**config.mk**
```make
export PLATFORM = ihp-sg13g2
export DESIGN_NAME = ddr3_traffic_generator
export DESIGN_NICKNAME = d
export VERILOG_FILES = /design/src/rtl/ddr3_traffic_generator.sv
export SDC_FILE = /design/constraint.sdc
export NUM_CORES = 1
export LEC_CHECK = 0
export BUFFER_PORTS_ARGS = -buffer_cell sg13g2_buf_2
export CAP_MARGIN = 30
export CORE_MARGIN = 18
export CORE_UTILIZATION = 31
export DETAILED_ROUTE_END_ITERATION = 12
export MAX_ROUTING_LAYER = Metal4
export SLEW_MARGIN = 30
export SYNTH_ARGS = -nofsm -noshare
export SYNTH_HDL_FRONTEND = slang
export SYNTH_SLANG_ARGS = --single-unit
```
**constraint.sdc**
```tcl
create_clock -name clk -period 3 [get_ports clk]
set_input_delay 0 -clock clk [delete_from_list [all_inputs] [get_ports clk]]
set_output_delay 0 -clock clk [all_outputs]
set_load 0.005 [all_outputs]
```
**src/rtl/ddr3_traffic_generator.sv**
```systemverilog
// Memory test traffic generator: writes a pattern to a contiguous address range,
// reads it back, and reports mismatches and read-data timeouts.
module ddr3_traffic_generator #(
   parameter int unsigned ADDRESS_BITWIDTH      = 15,
   parameter int unsigned BANK_ADDRESS_BITWIDTH = 3,
   parameter int unsigned DQ_BITWIDTH           = 16,
   parameter int unsigned NUM_WORDS             = 256,
   parameter int unsigned TIMEOUT_CYCLES        = 1024
) (
   input  logic                                              clk,
   input  logic                                              reset,
   input  logic                                              start,
   input  logic [1:0]                                        mode,
   input  logic [DQ_BITWIDTH-1:0]                            seed,
   input  logic [BANK_ADDRESS_BITWIDTH+ADDRESS_BITWIDTH-1:0] base_address,
   input  logic                                              cmd_ready,
   output logic                                              write_enable,
   output logic                                              read_enable,
   output logic [BANK_ADDRESS_BITWIDTH+ADDRESS_BITWIDTH-1:0] i_user_data_address,
   output logic [DQ_BITWIDTH-1:0]                            i_user_data,
   input  logic [DQ_BITWIDTH-1:0]                            o_user_data,
   input  logic                                              o_user_data_valid,
   output logic                                              busy,
   output logic                                              done,
   output logic                                              pass,
   output logic                                              timeout,
   output logic [15:0]                                       error_count,
   output logic [BANK_ADDRESS_BITWIDTH+ADDRESS_BITWIDTH-1:0] first_error_address
);

   localparam int unsigned AW = BANK_ADDRESS_BITWIDTH + ADDRESS_BITWIDTH;
   localparam int unsigned DW = DQ_BITWIDTH;
   localparam int unsigned TW = $clog2(TIMEOUT_CYCLES + 1);
   localparam logic [AW-1:0] LAST = AW'(NUM_WORDS - 1);
   localparam logic [DW-1:0] TAPS = (DW == 16) ? DW'(16'hB400) : DW'(8'hB8);

   typedef enum logic [1:0] {IDLE, WRITE, READ, DONE} state_t;

   state_t        state_q, state_d;
   logic [1:0]    mode_q, mode_d;
   logic [AW-1:0] base_q, base_d;
   logic [AW-1:0] wr_idx_q, wr_idx_d;
   logic [AW-1:0] rd_idx_q, rd_idx_d;
   logic [AW-1:0] chk_idx_q, chk_idx_d;
   logic [DW-1:0] chk_pat_q, chk_pat_d;
   logic [TW-1:0] tmo_q, tmo_d;
   logic          we_d, re_d, busy_d, done_d, pass_d, timeout_d;
   logic [AW-1:0] addr_d, fea_d;
   logic [DW-1:0] data_d;
   logic [15:0]   err_d;
   logic          finish;

   // First word of a pattern; LFSR seed 0 would lock up, so it becomes 1.
   function automatic logic [DW-1:0] pat_init(input logic [1:0] m, input logic [DW-1:0] s);
      case (m)
         2'd1:    pat_init = DW'(1);
         2'd2:    pat_init = (s == '0) ? DW'(1) : s;
         default: pat_init = s;
      endcase
   endfunction

   // Pattern word n+1 derived from word n.
   function automatic logic [DW-1:0] pat_next(input logic [1:0] m, input logic [DW-1:0] cur);
      case (m)
         2'd0:    pat_next = cur + DW'(1);
         2'd1:    pat_next = {cur[DW-2:0], cur[DW-1]};
         2'd2:    pat_next = (cur >> 1) ^ (cur[0] ? TAPS : '0);
         default: pat_next = ~cur;
      endcase
   endfunction

   always_ff @(posedge clk or posedge reset) begin
      if (reset) begin
         state_q             <= IDLE;
         mode_q              <= '0;
         base_q              <= '0;
         wr_idx_q            <= '0;
         rd_idx_q            <= '0;
         chk_idx_q           <= '0;
         chk_pat_q           <= '0;
         tmo_q               <= '0;
         write_enable        <= 1'b0;
         read_enable         <= 1'b0;
         i_user_data_address <= '0;
         i_user_data         <= '0;
         busy                <= 1'b0;
         done                <= 1'b0;
         pass                <= 1'b0;
         timeout             <= 1'b0;
         error_count         <= '0;
         first_error_address <= '0;
      end else begin
         state_q             <= state_d;
         mode_q              <= mode_d;
         base_q              <= base_d;
         wr_idx_q            <= wr_idx_d;
         rd_idx_q            <= rd_idx_d;
         chk_idx_q           <= chk_idx_d;
         chk_pat_q           <= chk_pat_d;
         tmo_q               <= tmo_d;
         write_enable        <= we_d;
         read_enable         <= re_d;
         i_user_data_address <= addr_d;
         i_user_data         <= data_d;
         busy                <= busy_d;
         done                <= done_d;
         pass                <= pass_d;
         timeout             <= timeout_d;
         error_count         <= err_d;
         first_error_address <= fea_d;
      end
   end

   always_comb begin
      state_d   = state_q;
      mode_d    = mode_q;
      base_d    = base_q;
      wr_idx_d  = wr_idx_q;
      rd_idx_d  = rd_idx_q;
      chk_idx_d = chk_idx_q;
      chk_pat_d = chk_pat_q;
      tmo_d     = tmo_q;
      we_d      = write_enable;
      re_d      = read_enable;
      addr_d    = i_user_data_address;
      data_d    = i_user_data;
      busy_d    = busy;
      done_d    = done;
      pass_d    = pass;
      timeout_d = timeout;
      err_d     = error_count;
      fea_d     = first_error_address;
      finish    = 1'b0;

      case (state_q)
         IDLE, DONE: begin
            if (start) begin
               state_d   = WRITE;
               mode_d    = mode;
               base_d    = base_address;
               wr_idx_d  = '0;
               rd_idx_d  = '0;
               chk_idx_d = '0;
               chk_pat_d = pat_init(mode, seed);
               tmo_d     = '0;
               we_d      = 1'b1;
               re_d      = 1'b0;
               addr_d    = base_address;
               data_d    = pat_init(mode, seed);
               busy_d    = 1'b1;
               done_d    = 1'b0;
               pass_d    = 1'b0;
               timeout_d = 1'b0;
               err_d     = '0;
               fea_d     = '0;
            end
         end
         WRITE: begin
            if (cmd_ready) begin
               if (wr_idx_q == LAST) begin
                  state_d = READ;
                  we_d    = 1'b0;
                  re_d    = 1'b1;
                  addr_d  = base_q;
               end else begin
                  wr_idx_d = wr_idx_q + AW'(1);
                  addr_d   = i_user_data_address + AW'(1);
                  data_d   = pat_next(mode_q, i_user_data);
               end
            end
         end
         READ: begin
            // Command issue and data checking run independently in this phase.
            if (read_enable && cmd_ready) begin
               if (rd_idx_q == LAST) begin
                  re_d = 1'b0;
               end else begin
                  rd_idx_d = rd_idx_q + AW'(1);
                  addr_d   = i_user_data_address + AW'(1);
               end
            end
            if (o_user_data_valid) begin
               tmo_d = '0;
               if (o_user_data != chk_pat_q) begin
                  if (error_count != 16'hFFFF) err_d = error_count + 16'd1;
                  if (error_count == '0) fea_d = base_q + chk_idx_q;
               end
               chk_idx_d = chk_idx_q + AW'(1);
               chk_pat_d = pat_next(mode_q, chk_pat_q);
               if (chk_idx_q == LAST) finish = 1'b1;
            end else begin
               tmo_d = tmo_q + TW'(1);
               if (tmo_d == TW'(TIMEOUT_CYCLES)) begin
                  timeout_d = 1'b1;
                  finish    = 1'b1;
               end
            end
            if (finish) begin
               state_d = DONE;
               we_d    = 1'b0;
               re_d    = 1'b0;
               busy_d  = 1'b0;
               done_d  = 1'b1;
               pass_d  = (err_d == '0) && !timeout_d;
            end
         end
         default: state_d = IDLE;
      endcase
   end

endmodule

```
; ---- After elaboration in Yosys (flattened, before gate mapping)
; Index checks and enable logic that the tools add are counted.
[op_classes]
addsub = 9
eq_ne = 25
muxes = 70
n_bitwise = 4
n_reduce_logical = 21
[ops]
columns = cell, count
row1 = 18-bit 2-to-1 mux, 14
row2 = 16-bit 2-to-1 mux, 12
row3 = 18-bit case mux with 2 select lines, 4
row4 = 16-bit case mux with 2 select lines, 4
row5 = 16-bit case mux with 3 select lines, 2
row6 = "18-bit by 1-bit adder with 18-bit output, second input constant", 4
row7 = "18-bit by 8-bit equality test with 1-bit output, second input constant", 3
row8 = 18-bit case mux with 3 select lines, 1
row9 = "16-bit by 1-bit adder with 16-bit output, second input constant", 3
row10 = 16-bit logical NOT, 3
row11 = 16-bit NOT, 2
row12 = 15-bit by 16-bit bitwise XOR with 16-bit output, 2
row13 = 11-bit 2-to-1 mux, 2
row14 = 11-bit case mux with 2 select lines, 1
row15 = "2-bit inequality test, second input constant", 10
row16 = 1-bit 2-to-1 mux, 19
row17 = 18-bit adder, 1
row18 = 16-bit inequality test, 1
row19 = "16-bit inequality test, second input constant", 1
row20 = 4-bit AND reduction, 4
row21 = "11-bit by 1-bit adder with 11-bit output, second input constant", 1
row22 = "11-bit equality test, second input constant", 1
row23 = 5-bit AND reduction, 2
row24 = "2-bit equality test, second input constant", 4
row25 = 13 further kinds, 28
[word_totals]
register_bits = 177
inputBits = 57
output_inout_bits = 74
wordCells = 147

; ---- Logic depth before layout (Yosys ltp)
; Gate-level depths: netlist of run 1.
[logic_depth]
ltp_word = 9
ltp_mapped = 13
depth_no_buf = 9

; ---- Worst setup path after synthesis of run 1
; Ideal clock, no wire load.
[synth_path]
path_kind = register -> register
startpoint = register i_user_data_address[0]
endpoint = register i_user_data_address[17]
setup_time_ps = 126
t_arrival_ps = 1669
required_ps = 2874
slack_ps = 1205
path_stages_with_launch = 13
path_buffers = 3
period_less_slack_ps = 1795
path_cell_list = dfrbpq_1 -> and4_1 -> buf_8 -> and4_2 -> and3_2 -> and3_1 -> buf_8 -> and4_1 -> buf_8 -> nand4_1 -> nor2b_1 -> o21ai_1 -> o21ai_1
[synth_via]
elab_chain_len = 4
elab_cells_between_ends = 6
[synth_lines]
columns = element, line_no
row1 = from (decl), 19  ; output logic [BANK_ADDRESS_BITWIDTH+ADDRESS_BITWIDTH-1:0] i_user_data_address,
row2 = from (signal assigned), 103  ; i_user_data_address <= addr_d;
row3 = 18-bit by 1-bit adder with 18-bit output *, "167, 179"
row4 = "18-bit 2-to-1 mux, on equally long branches", "175, 160"
row5 = "18-bit 2-to-1 mux, on equally long branches", "174, 159"
row6 = 18-bit case mux with 3 select lines *, 135  ; case (state_q)
; Mark *: on every way between the ends. The rest lies on a longest branch, timed or not. The select of a mux whose other input is x is not followed.
; A chain may end at the register's enable or synchronous reset.

; ---- Worst setup path in the final report of run 1
[layout_path]
startpoint = register chk_pat_q[4]
endpoint = register first_error_address[7]
[layout_via]
elab_chain_len = 3
[layout_lines]
columns = element, line_no
row1 = from (decl), 45  ; logic [DW-1:0] chk_pat_q, chk_pat_d;
row2 = from (signal assigned), 99  ; chk_pat_q <= chk_pat_d;
row3 = 16-bit inequality test, 184  ; if (o_user_data != chk_pat_q) begin
row4 = 2-bit inequality test (no source line), -
row5 = 5-bit AND reduction (no source line), -
row6 = to (signal assigned), 91  ; first_error_address <= '0;
row7 = to (signal assigned), 110  ; first_error_address <= fea_d;
row8 = to (decl), 28  ; output logic [BANK_ADDRESS_BITWIDTH+ADDRESS_BITWIDTH-1:0] first_error_address
; No other way between the ends.

==> results of run 1 <==
-- logic make-up (layout without fill, tap and decap cells) --
group | count (synthesis) | after routing | synth area share
compound gates | 350 | 350 | 0.166
xor+xnor | 116 | 116 | 0.0793
buf+inv | 213 | 427 | 0.0821
flops | 177 | 177 | 0.408
mux | 24 | 24 | 0.0205
simple gates | 591 | 591 | 0.244
-- critical path, stage by stage (launching register included) --
cell      delay (ps)
dfrbpq_1         240
xor2_1           130
nor4_1           230
nand4_1          470
and2_1           200
o21ai_1          280
buf_1            200
buf_1            180
nand2_1           80
o21ai_1           50
-- through the flow --
stage	total power, mW	instances	hold WS, ps	setup WS, ps
floorplan	4.11	1471	95.6	1200
global placement	4.28	1584	177	864
detailed placement	4.31	1584	177	811
CTS	6.75	1685	0.0458	790
global route	6.96	1685	41.0	626
finish	6.72	1685	13.8	809
-- how the worst max path moves through the flow --
stage                                       startpoint                             endpoint  slack, ps  cells past startpoint
finish                        chk_pat_q[4]$_DFFE_PP0P_   first_error_address[7]$_DFFE_PP0P_        810                      9
global route                  chk_pat_q[4]$_DFFE_PP0P_   first_error_address[5]$_DFFE_PP0P_        630                      9
CTS                           chk_pat_q[6]$_DFFE_PP0P_   first_error_address[7]$_DFFE_PP0P_        790                      9
detailed placement            chk_pat_q[6]$_DFFE_PP0P_   first_error_address[5]$_DFFE_PP0P_        810                      9
global placement              chk_pat_q[6]$_DFFE_PP0P_   first_error_address[0]$_DFFE_PP0P_        860                      9
floorplan           i_user_data_address[0]$_DFFE_PP0P_  i_user_data_address[17]$_DFFE_PP0P_       1200                     12
-- cell usage in the layout, fill, tap and decap left out, types with 63 or more instances in the layout --
cell      instances
nor2_1          156
a21oi_1         106
nand2_1         137
buf_1           137
o21ai_1         163
nor3_1           69
buf_2           130
xnor2_1          63
inv_1            72
dfrbpq_1        177
-- final cells by class --
class / count / area share
clock buffers: 49 / 0.0622
inverters: 59 / 0.0134
flip-flops and latches: 177 / 0.359
repair buffers: 304 / 0.115
multi-input cells: 1081 / 0.448
clock inverters: 15 / 0.00338
-- power by group through the flow --
stage                     logic [mW]  registers (mW)  clock network [mW]
after floorplan                0.539            3.57                   0
after global placement         0.628            3.66                   0
after detailed placement       0.643            3.67                   0
after CTS                      0.679            3.64                2.43
after global routing           0.755            3.67                2.54
final                          0.674            3.64                2.41
-- flip-flops by register name, indices dropped and copies added (netlist names) --
register / cells
base_q: 18
busy: 1
chk_idx_q: 18
chk_pat_q: 16
done: 1
error_count: 16
first_error_address: 18
i_user_data: 16
i_user_data_address: 18
mode_q: 2
pass: 1
rd_idx_q: 18
read_enable: 1
state_q: 2
timeout: 1
tmo_q: 11
wr_idx_q: 18
write_enable: 1
-- per-layer routing --
layer	track usage	up-vias	wire (um)
Metal5	-	-	0
Metal4	0.000966	0	1370
Metal3	0.112	269	21200
Metal2	0.174	5122	25500
Metal1	-	5614	-
==> results.json, run 1 <==
{
  "status": "finished, violations left",
  "failed_checks": "max-fanout violations",
  "ant_nets": 0,
  "ys_top_cells_by_area": "dfrbpq_1 41%, o21ai_1 7.0%, nor2_1 5.3%",
  "multi_input_area_um2": 10800,
  "grt_pass1_vias": 11089,
  "period_needed_ps": 2190,
  "seqPwrFrac": 0.541,
  "drtIter0Drc": 754,
  "core_area_um2": 68100,
  "regArea_um2": 8670,
  "clk_pin_slew_ps": 30,
  "yosys_most_used_dff": "dfrbpq_1",
  "grt_overflow_total": 0,
  "ctsHoldBuffers": 37,
  "fill_cells": 4403,
  "cts_buffers": 49,
  "p_int_mw": 5.36,
  "io_buffers": 130,
  "arrival_ps": 2430,
  "switching_share": 0.202,
  "pwr-share-comb": 0.100,
  "dpl_cell_area_um2": 22000,
  "yosys.area.top_type": "dfrbpq_1",
  "finalClockSkew_ps": 15.4,
  "dieArea_um2": 88700,
  "htree_num_levels": 5,
  "clk_latency_ps": 380,
  "r2r_setup_slack_ps": 810,
  "p_leak_nw": 2870,
  "routed-via-count": 11005,
  "antenna_found_initial": 0,
  "slew_violations": 0,
  "tightest_slew_ps": 521,
  "antenna_cells": 0,
  "cts.sinks": 177,
  "dp_hpwl_um": 37500,
  "cts_resized": 0,
  "cap_violations": 0,
  "final_core_util": 0.355,
  "cts_tree": "done",
  "min_path_type": "input port to flip-flop",
  "tns_ps": 0,
  "grt_max_degree": 17,
  "critPathCaptureType": "flip-flop",
  "start_util": 0.312,
  "drt_first_pass_iters": 4,
  "routedWlPerCell_um": 28.5,
  "timing.rr.end": "first_error_address[7]$_DFFE_PP0P_",
  "fanout_violations": 1,
  "grt_pass1_wl_um": 74400,
  "final_net_count": 1729,
  "synthTopCellsByCount": "177 x dfrbpq_1, 163 x o21ai_1, 156 x nor2_1",
  "drc": 0,
  "finalSetupViolCount": 0,
  "fin_area_um2": 24200,
  "rsz0062_at_grt": "false",
  "required_ps": 3240,
  "io_pins": 131,
  "clk_root_buffer_cell": "buf_8",
  "synthDistinctLibCells": 37,
  "die_y_um": 298,
  "syn_area_um2": 21200,
  "synth_nets": 1528,
  "via_per_inst": 6.53,
  "whs_path_depth": 5,
  "period_share": 0.730,
  "grt_use_total": 0.0971,
  "die_width_um": 298,
  "synth.most_common_cell": "dfrbpq_1",
  "cts.path.max_buffers": 3,
  "yosys_warnings": 1,
  "p_switching_mw": 1.36,
  "n_tap_cell": 0,
  "critPathMaxFanout": 8,
  "ys_ff_latch": 177,
  "wl_um": 48000,
  "synth_top_area_frac": 0.408,
  "area.growth.synth_to_final_pct": 13.9,
  "synthCells": 1471,
  "critPathKind": "flip-flop to flip-flop",
  "rows": 69,
  "p_clk_frac": 0.358,
  "r2r_start": "chk_pat_q[4]$_DFFE_PP0P_",
  "critPathLaunchType": "flip-flop",
  "min_from": "cmd_ready",
  "p_per_area_nw_per_um2": 278,
  "gp_congestion": 0.638,
  "layout-drive-gt1-share": 0.116,
  "max_freq_mhz": 456,
  "vdd_drop_max_uv": 3020,
  "postCtsSetupBuffers": 0,
  "syn_avg_cell_area_um2": 14.4,
  "ys_seq_area_frac": 0.408,
  "min_to": "read_enable$_DFFE_PP0P_",
  "slew_headroom": 0.792,
  "hold_viol_final": 0,
  "rr_worst_depth": 9
}
(Power assumes the default switching activity.)
==> inputs of run 2 (changes only) <==
clock period = 2.1 ns   (was 3 ns; I/O delays follow)
==> run 2 against run 1 <==
Compared with the run above: the run still ends with max-fanout violations unresolved; count of clock-buffer cells in the layout unchanged; combinational power grew 43%; first-iteration DRC count down 13%; register-to-register slack worse by 650 ps; clock power increased by 41%; non-clock buffer count up 11; critical path type unchanged; critical endpoint is now i_user_data_address[17]$_DFFE_PP0P_.
==> results.json, run 2 (synthesis gave the netlist of run 1 again) <==
{
  "slew_headroom": 0.805,
  "routed-via-count": 10984,
  "grt_overflow_total": 0,
  "drt_first_pass_iters": 5,
  "final_net_count": 1740,
  "seqPwrFrac": 0.544,
  "worst_slack_ps": 159,
  "critPathLaunchType": "flip-flop",
  "io_pins": 131,
  "layout_common_cells": "177 x dfrbpq_1, 163 x o21ai_1, 156 x nor2_1",
  "drtIter0Drc": 659,
  "clk_root_buffer_cell": "buf_8",
  "tightest_slew_ps": 488,
  "routedWlPerCell_um": 28.0,
  "fanout_violations": 1,
  "final_common_cell": "dfrbpq_1",
  "whs_path_depth": 5,
  "rr_worst_depth": 9,
  "die_y_um": 298,
  "wl_metal3_um": 21400,
  "clk_pin_slew_ps": 30,
  "p_per_area_nw_per_um2": 394,
  "tns_ps": 0,
  "cts_buffers": 49,
  "grt_use_total": 0.0960,
  "period_share": 0.924,
  "ant_nets": 0,
  "arrival_ps": 2180,
  "htree_num_levels": 5,
  "cts.sinks": 177,
  "p_clk_frac": 0.355,
  "n_tap_cell": 0,
  "area.growth.synth_to_final_pct": 14.4,
  "critPathMaxFanout": 7,
  "core_area_um2": 68100,
  "start_util": 0.312,
  "p_int_mw": 7.66,
  "finalSetupViolCount": 0,
  "antenna_found_initial": 0,
  "timing.rr.end": "i_user_data_address[17]$_DFFE_PP0P_",
  "slew_violations": 0,
  "rows": 69,
  "min_from": "seed[8]",
  "clk_latency_ps": 380,
  "cts.path.max_buffers": 3,
  "critPathKind": "flip-flop to flip-flop",
  "via_per_inst": 6.48,
  "status": "finished, violations left",
  "r2r_start": "i_user_data_address[0]$_DFFE_PP0P_",
  "p_leak_nw": 2860,
  "p_switching_mw": 1.90,
  "period_needed_ps": 1940,
  "grt_pass1_wl_um": 73700,
  "io_buffers": 130,
  "failed_checks": "max-fanout violations",
  "required_ps": 2340,
  "wl_um": 47500,
  "rsz0062_at_grt": "false",
  "vdd_drop_max_uv": 8580,
  "dieArea_um2": 88700,
  "dp_hpwl_um": 37500,
  "max_freq_mhz": 515,
  "min_path_type": "input port to flip-flop",
  "grt_pass1_vias": 11083,
  "finalClockSkew_ps": 7.70,
  "layout-drive-gt1-share": 0.120,
  "cap_violations": 0,
  "die_width_um": 298,
  "postCtsSetupBuffers": 0,
  "drc": 0,
  "grt_max_degree": 17,
  "cts_tree": "done",
  "wl_metal2_um": 24500,
  "gp_congestion": 0.635,
  "antenna_cells": 0,
  "min_to": "chk_pat_q[8]$_DFFE_PP0P_",
  "hold_viol_final": 0,
  "pre_cts_slack_ps": 191,
  "critPathCaptureType": "flip-flop",
  "r2r_setup_slack_ps": 160,
  "switching_share": 0.198,
  "pwr-share-comb": 0.101,
  "wl_metal4_um": 1570
}
==> run 2: final cells by class <==
cell class	instances	area (um^2)
fill	4420	43800
multi-input combinational	1081	10800
sequential	177	8670
timing repair buffer	315	2890
clock buffer	49	1500
inverter	59	325
clock inverter	15	81.6
==> run 2: power groups by stage <==
stage | Sequential [mW] | Clock [mW] | Combinational [mW]
floorplan | 5.10 | 0 | 0.769
global placement | 5.23 | 0 | 0.907
detailed placement | 5.24 | 0 | 0.916
CTS | 5.20 | 3.43 | 0.969
global route | 5.24 | 3.60 | 1.08
finish | 5.21 | 3.40 | 0.963
==> run 2: per-stage QoR <==
stage | total power [mW] | area [um^2] | utilization | cells | hold slack, ps
2_1_floorplan | 5.87 | 21200 | - | 1471 | 95.6
3_3_place_gp | 6.13 | 22100 | 0.325 | 1595 | 180
3_5_place_dp | 6.16 | 22100 | 0.325 | 1595 | 180
4_1_cts | 9.61 | 24300 | 0.357 | 1696 | 3.26
5_1_grt | 9.92 | 24300 | 0.357 | 1696 | 23.3
6_report | 9.56 | 24300 | 0.357 | 1696 | 17.8
==> run 2: how the worst max path moves through the flow <==
stage                                             startpoint                             endpoint  slack (ps)
after floorplan           i_user_data_address[0]$_DFFE_PP0P_  i_user_data_address[17]$_DFFE_PP0P_         300
after global placement    i_user_data_address[0]$_DFFE_PP0P_  i_user_data_address[17]$_DFFE_PP0P_         270
after detailed placement              state_q[0]$_DFFE_PP0P_             rd_idx_q[15]$_DFFE_PP0P_         190
after CTS                 i_user_data_address[0]$_DFFE_PP0P_  i_user_data_address[17]$_DFFE_PP0P_         180
after global routing      i_user_data_address[0]$_DFFE_PP0P_  i_user_data_address[17]$_DFFE_PP0P_          30
final                     i_user_data_address[0]$_DFFE_PP0P_  i_user_data_address[17]$_DFFE_PP0P_         160
==> run 2: timing repair <==
item                      4_1_cts  5_1_grt
hold buffers                   37        0
resized for setup               0        0
hold endpoints to repair       68        0
==> run 2: metal layers <==
metal	vias to the layer above	global-route usage	part of all wire
Metal3	235	0.112	0.45
Metal1	5643	-	-
Metal2	5106	0.170	0.52
Metal5	-	-	0
Metal4	0	0.00150	0.033
==> run 2: critical path, stage by stage (launching register included) <==
cell	delay (ps)
dfrbpq_1	250
and4_1	250
and4_2	230
and3_2	170
and3_1	200
and4_1	250
nand4_1	200
nor3_2	100
a221oi_1	60
o21ai_1	110
==> inputs of run 3 (changes only) <==
BUFFER_PORTS_ARGS = default   (was -buffer_cell sg13g2_buf_2)
DONT_BUFFER_PORTS = 1   (was default)
==> run 3 against run 2 <==
Compared with the run above: the flow still finishes with violations (max-fanout violations); final cell count down 6.5%; register-to-register slack better by 60 ps; worst setup slack better by 55 ps; global-route usage up 0.45 points; combinational power down 11%; sequential power about the same.
==> results.json, run 3 (synthesis gave the netlist of run 1 again) <==
{
  "die_width_um": 298,
  "crit_buf_inv": 0,
  "drt_first_pass_iters": 5,
  "critPathCaptureType": "flip-flop",
  "period_share": 0.898,
  "p_leak_nw": 2920,
  "drc": 0,
  "fanout_violations": 1,
  "grt_overflow_total": 0,
  "worst_path_largest_cell_delay_ps": 240,
  "tightest_slew_ps": 623,
  "min_from": "o_user_data_valid",
  "clk_root_buffer_cell": "buf_8",
  "max_freq_mhz": 530,
  "via_per_inst": 6.84,
  "io_buffers": 0,
  "critPathSlowestCell": "dfrbpq_1",
  "layout_common_cells": "177 x dfrbpq_1, 163 x o21ai_1, 156 x nor2_1",
  "clk_pin_slew_ps": 30,
  "status": "finished, violations left",
  "period_needed_ps": 1890,
  "rows": 69,
  "cts.path.max_buffers": 3,
  "wl_um": 49400,
  "grt_pass1_wl_um": 75800,
  "p_switching_mw": 1.96,
  "layout.cells.non_filler": 1586,
  "finalSetupViolCount": 0,
  "routed-via-count": 10855,
  "core_area_um2": 68100,
  "slew_violations": 0,
  "final_core_util": 0.342,
  "rsz0062_at_grt": "false",
  "routedWlPerCell_um": 31.2,
  "worstSetupStartpoint": "i_user_data_address[2]$_DFFE_PP0P_",
  "grt_pass1_vias": 10719,
  "clk_latency_ps": 390,
  "seqPwrFrac": 0.546,
  "start_util": 0.312,
  "area.growth.synth_to_final_pct": 9.67,
  "die_y_um": 298,
  "drtIter0Drc": 577,
  "gp_congestion": 0.666,
  "p_clk_frac": 0.365,
  "antenna_found_initial": 2,
  "failed_checks": "max-fanout violations",
  "p_per_area_nw_per_um2": 410,
  "grt_max_degree": 17,
  "layout-drive-gt1-share": 0.0487,
  "slew_headroom": 0.751,
  "r2r_start": "i_user_data_address[2]$_DFFE_PP0P_",
  "dp_hpwl_um": 37400,
  "htree_num_levels": 5,
  "ant_nets": 0,
  "cts.sinks": 177,
  "p_int_mw": 7.59,
  "arrival_ps": 2150,
  "tns_ps": 0,
  "switching_share": 0.205,
  "critPathLaunchType": "flip-flop",
  "dpl.cell_count": 1477,
  "critPathKind": "flip-flop to flip-flop",
  "n_tap_cell": 0,
  "cp_top_family": "simple AND/OR/NAND/NOR gates",
  "dpl_cell_area_um2": 21000,
  "dieArea_um2": 88700,
  "final_net_count": 1626,
  "p_total_mw": 9.55,
  "vdd_drop_max_uv": 6610,
  "hold_viol_final": 0,
  "cts_buffers": 49,
  "min_path_type": "input port to flip-flop",
  "required_ps": 2360,
  "cts_resized": 0,
  "pwr-share-comb": 0.089,
  "cap_violations": 0,
  "finalClockSkew_ps": 16.9,
  "final_common_cell": "dfrbpq_1",
  "critPathMaxFanout": 6,
  "grt_use_total": 0.100,
  "cts_tree": "done",
  "fin_area_um2": 23300,
  "fill_cells": 4418,
  "crit_chain": "and4_1, and4_2, and3_2, and3_1, and4_1, nand4_1, nor2b_1, o21ai_1, o21ai_1",
  "io_pins": 131
}
run 3: cell count changes in the layout (fill, tap and decap cells not counted):
cell,before,now
dlygate4sd3_1,37,41
buf_1,141,149
antennanp,0,4
buf_2,135,10
buf_4,1,0
run 3: worst paths after layout:
path,cells after the start,to,slack (ps)
max in group asynchronous,6,state_q[0]$_DFFE_PP0P_,1100
min in group asynchronous,3,chk_idx_q[1]$_DFFE_PP0P_,340
hold / removal,5,first_error_address[17]$_DFFE_PP0P_,20
setup / recovery,9,i_user_data_address[17]$_DFFE_PP0P_,210
hold reg to reg,2,first_error_address[2]$_DFFE_PP0P_,310
setup reg to reg,9,i_user_data_address[17]$_DFFE_PP0P_,210
run 3: power groups by stage:
stage	registers, mW	logic, mW	clock network (mW)
floorplan	5.10	0.769	0
global placement	5.25	0.765	0
detailed placement	5.25	0.788	0
CTS	5.21	0.854	3.52
global route	5.25	0.958	3.69
finish	5.21	0.854	3.49
run 3: repair_timing:
action,4_1_cts,5_1_grt
setup buffers,0,0
hold buffers,41,0
endpoints found under the hold margin,119,0
run 3: worst min-delay path, delay by kind of cell:
family | cells | cell delay (ps)
AO/OA/AOI/OAI | 3 | 190
AND/OR/NAND/NOR | 2 | 170
run 3: layer usage:
metal,GRT usage,routed length [um]
Metal2,0.182,25300
Metal3,0.114,21700
Metal4,0.00174,2450
Metal5,-,0
run 3: area by class of cell:
type | instances | area (um^2) | area share
Sequential cell | 177 | 8670 | 0.372
Multi-Input combinational cell | 1081 | 10800 | 0.465
Clock buffer | 49 | 1500 | 0.0646
Antenna cell | 4 | 21.8 | 0.000935
Clock inverter | 15 | 81.6 | 0.00351
Timing Repair Buffer | 201 | 1870 | 0.0801
Inverter | 59 | 325 | 0.0139
run 3: metrics by stage:
stage	hold slack, ps	worst slack, ps
6_report	20.7	214
5_1_grt	18.6	27.4
4_1_cts	4.86	230
3_5_place_dp	102	224
3_3_place_gp	101	229
2_1_floorplan	95.6	305
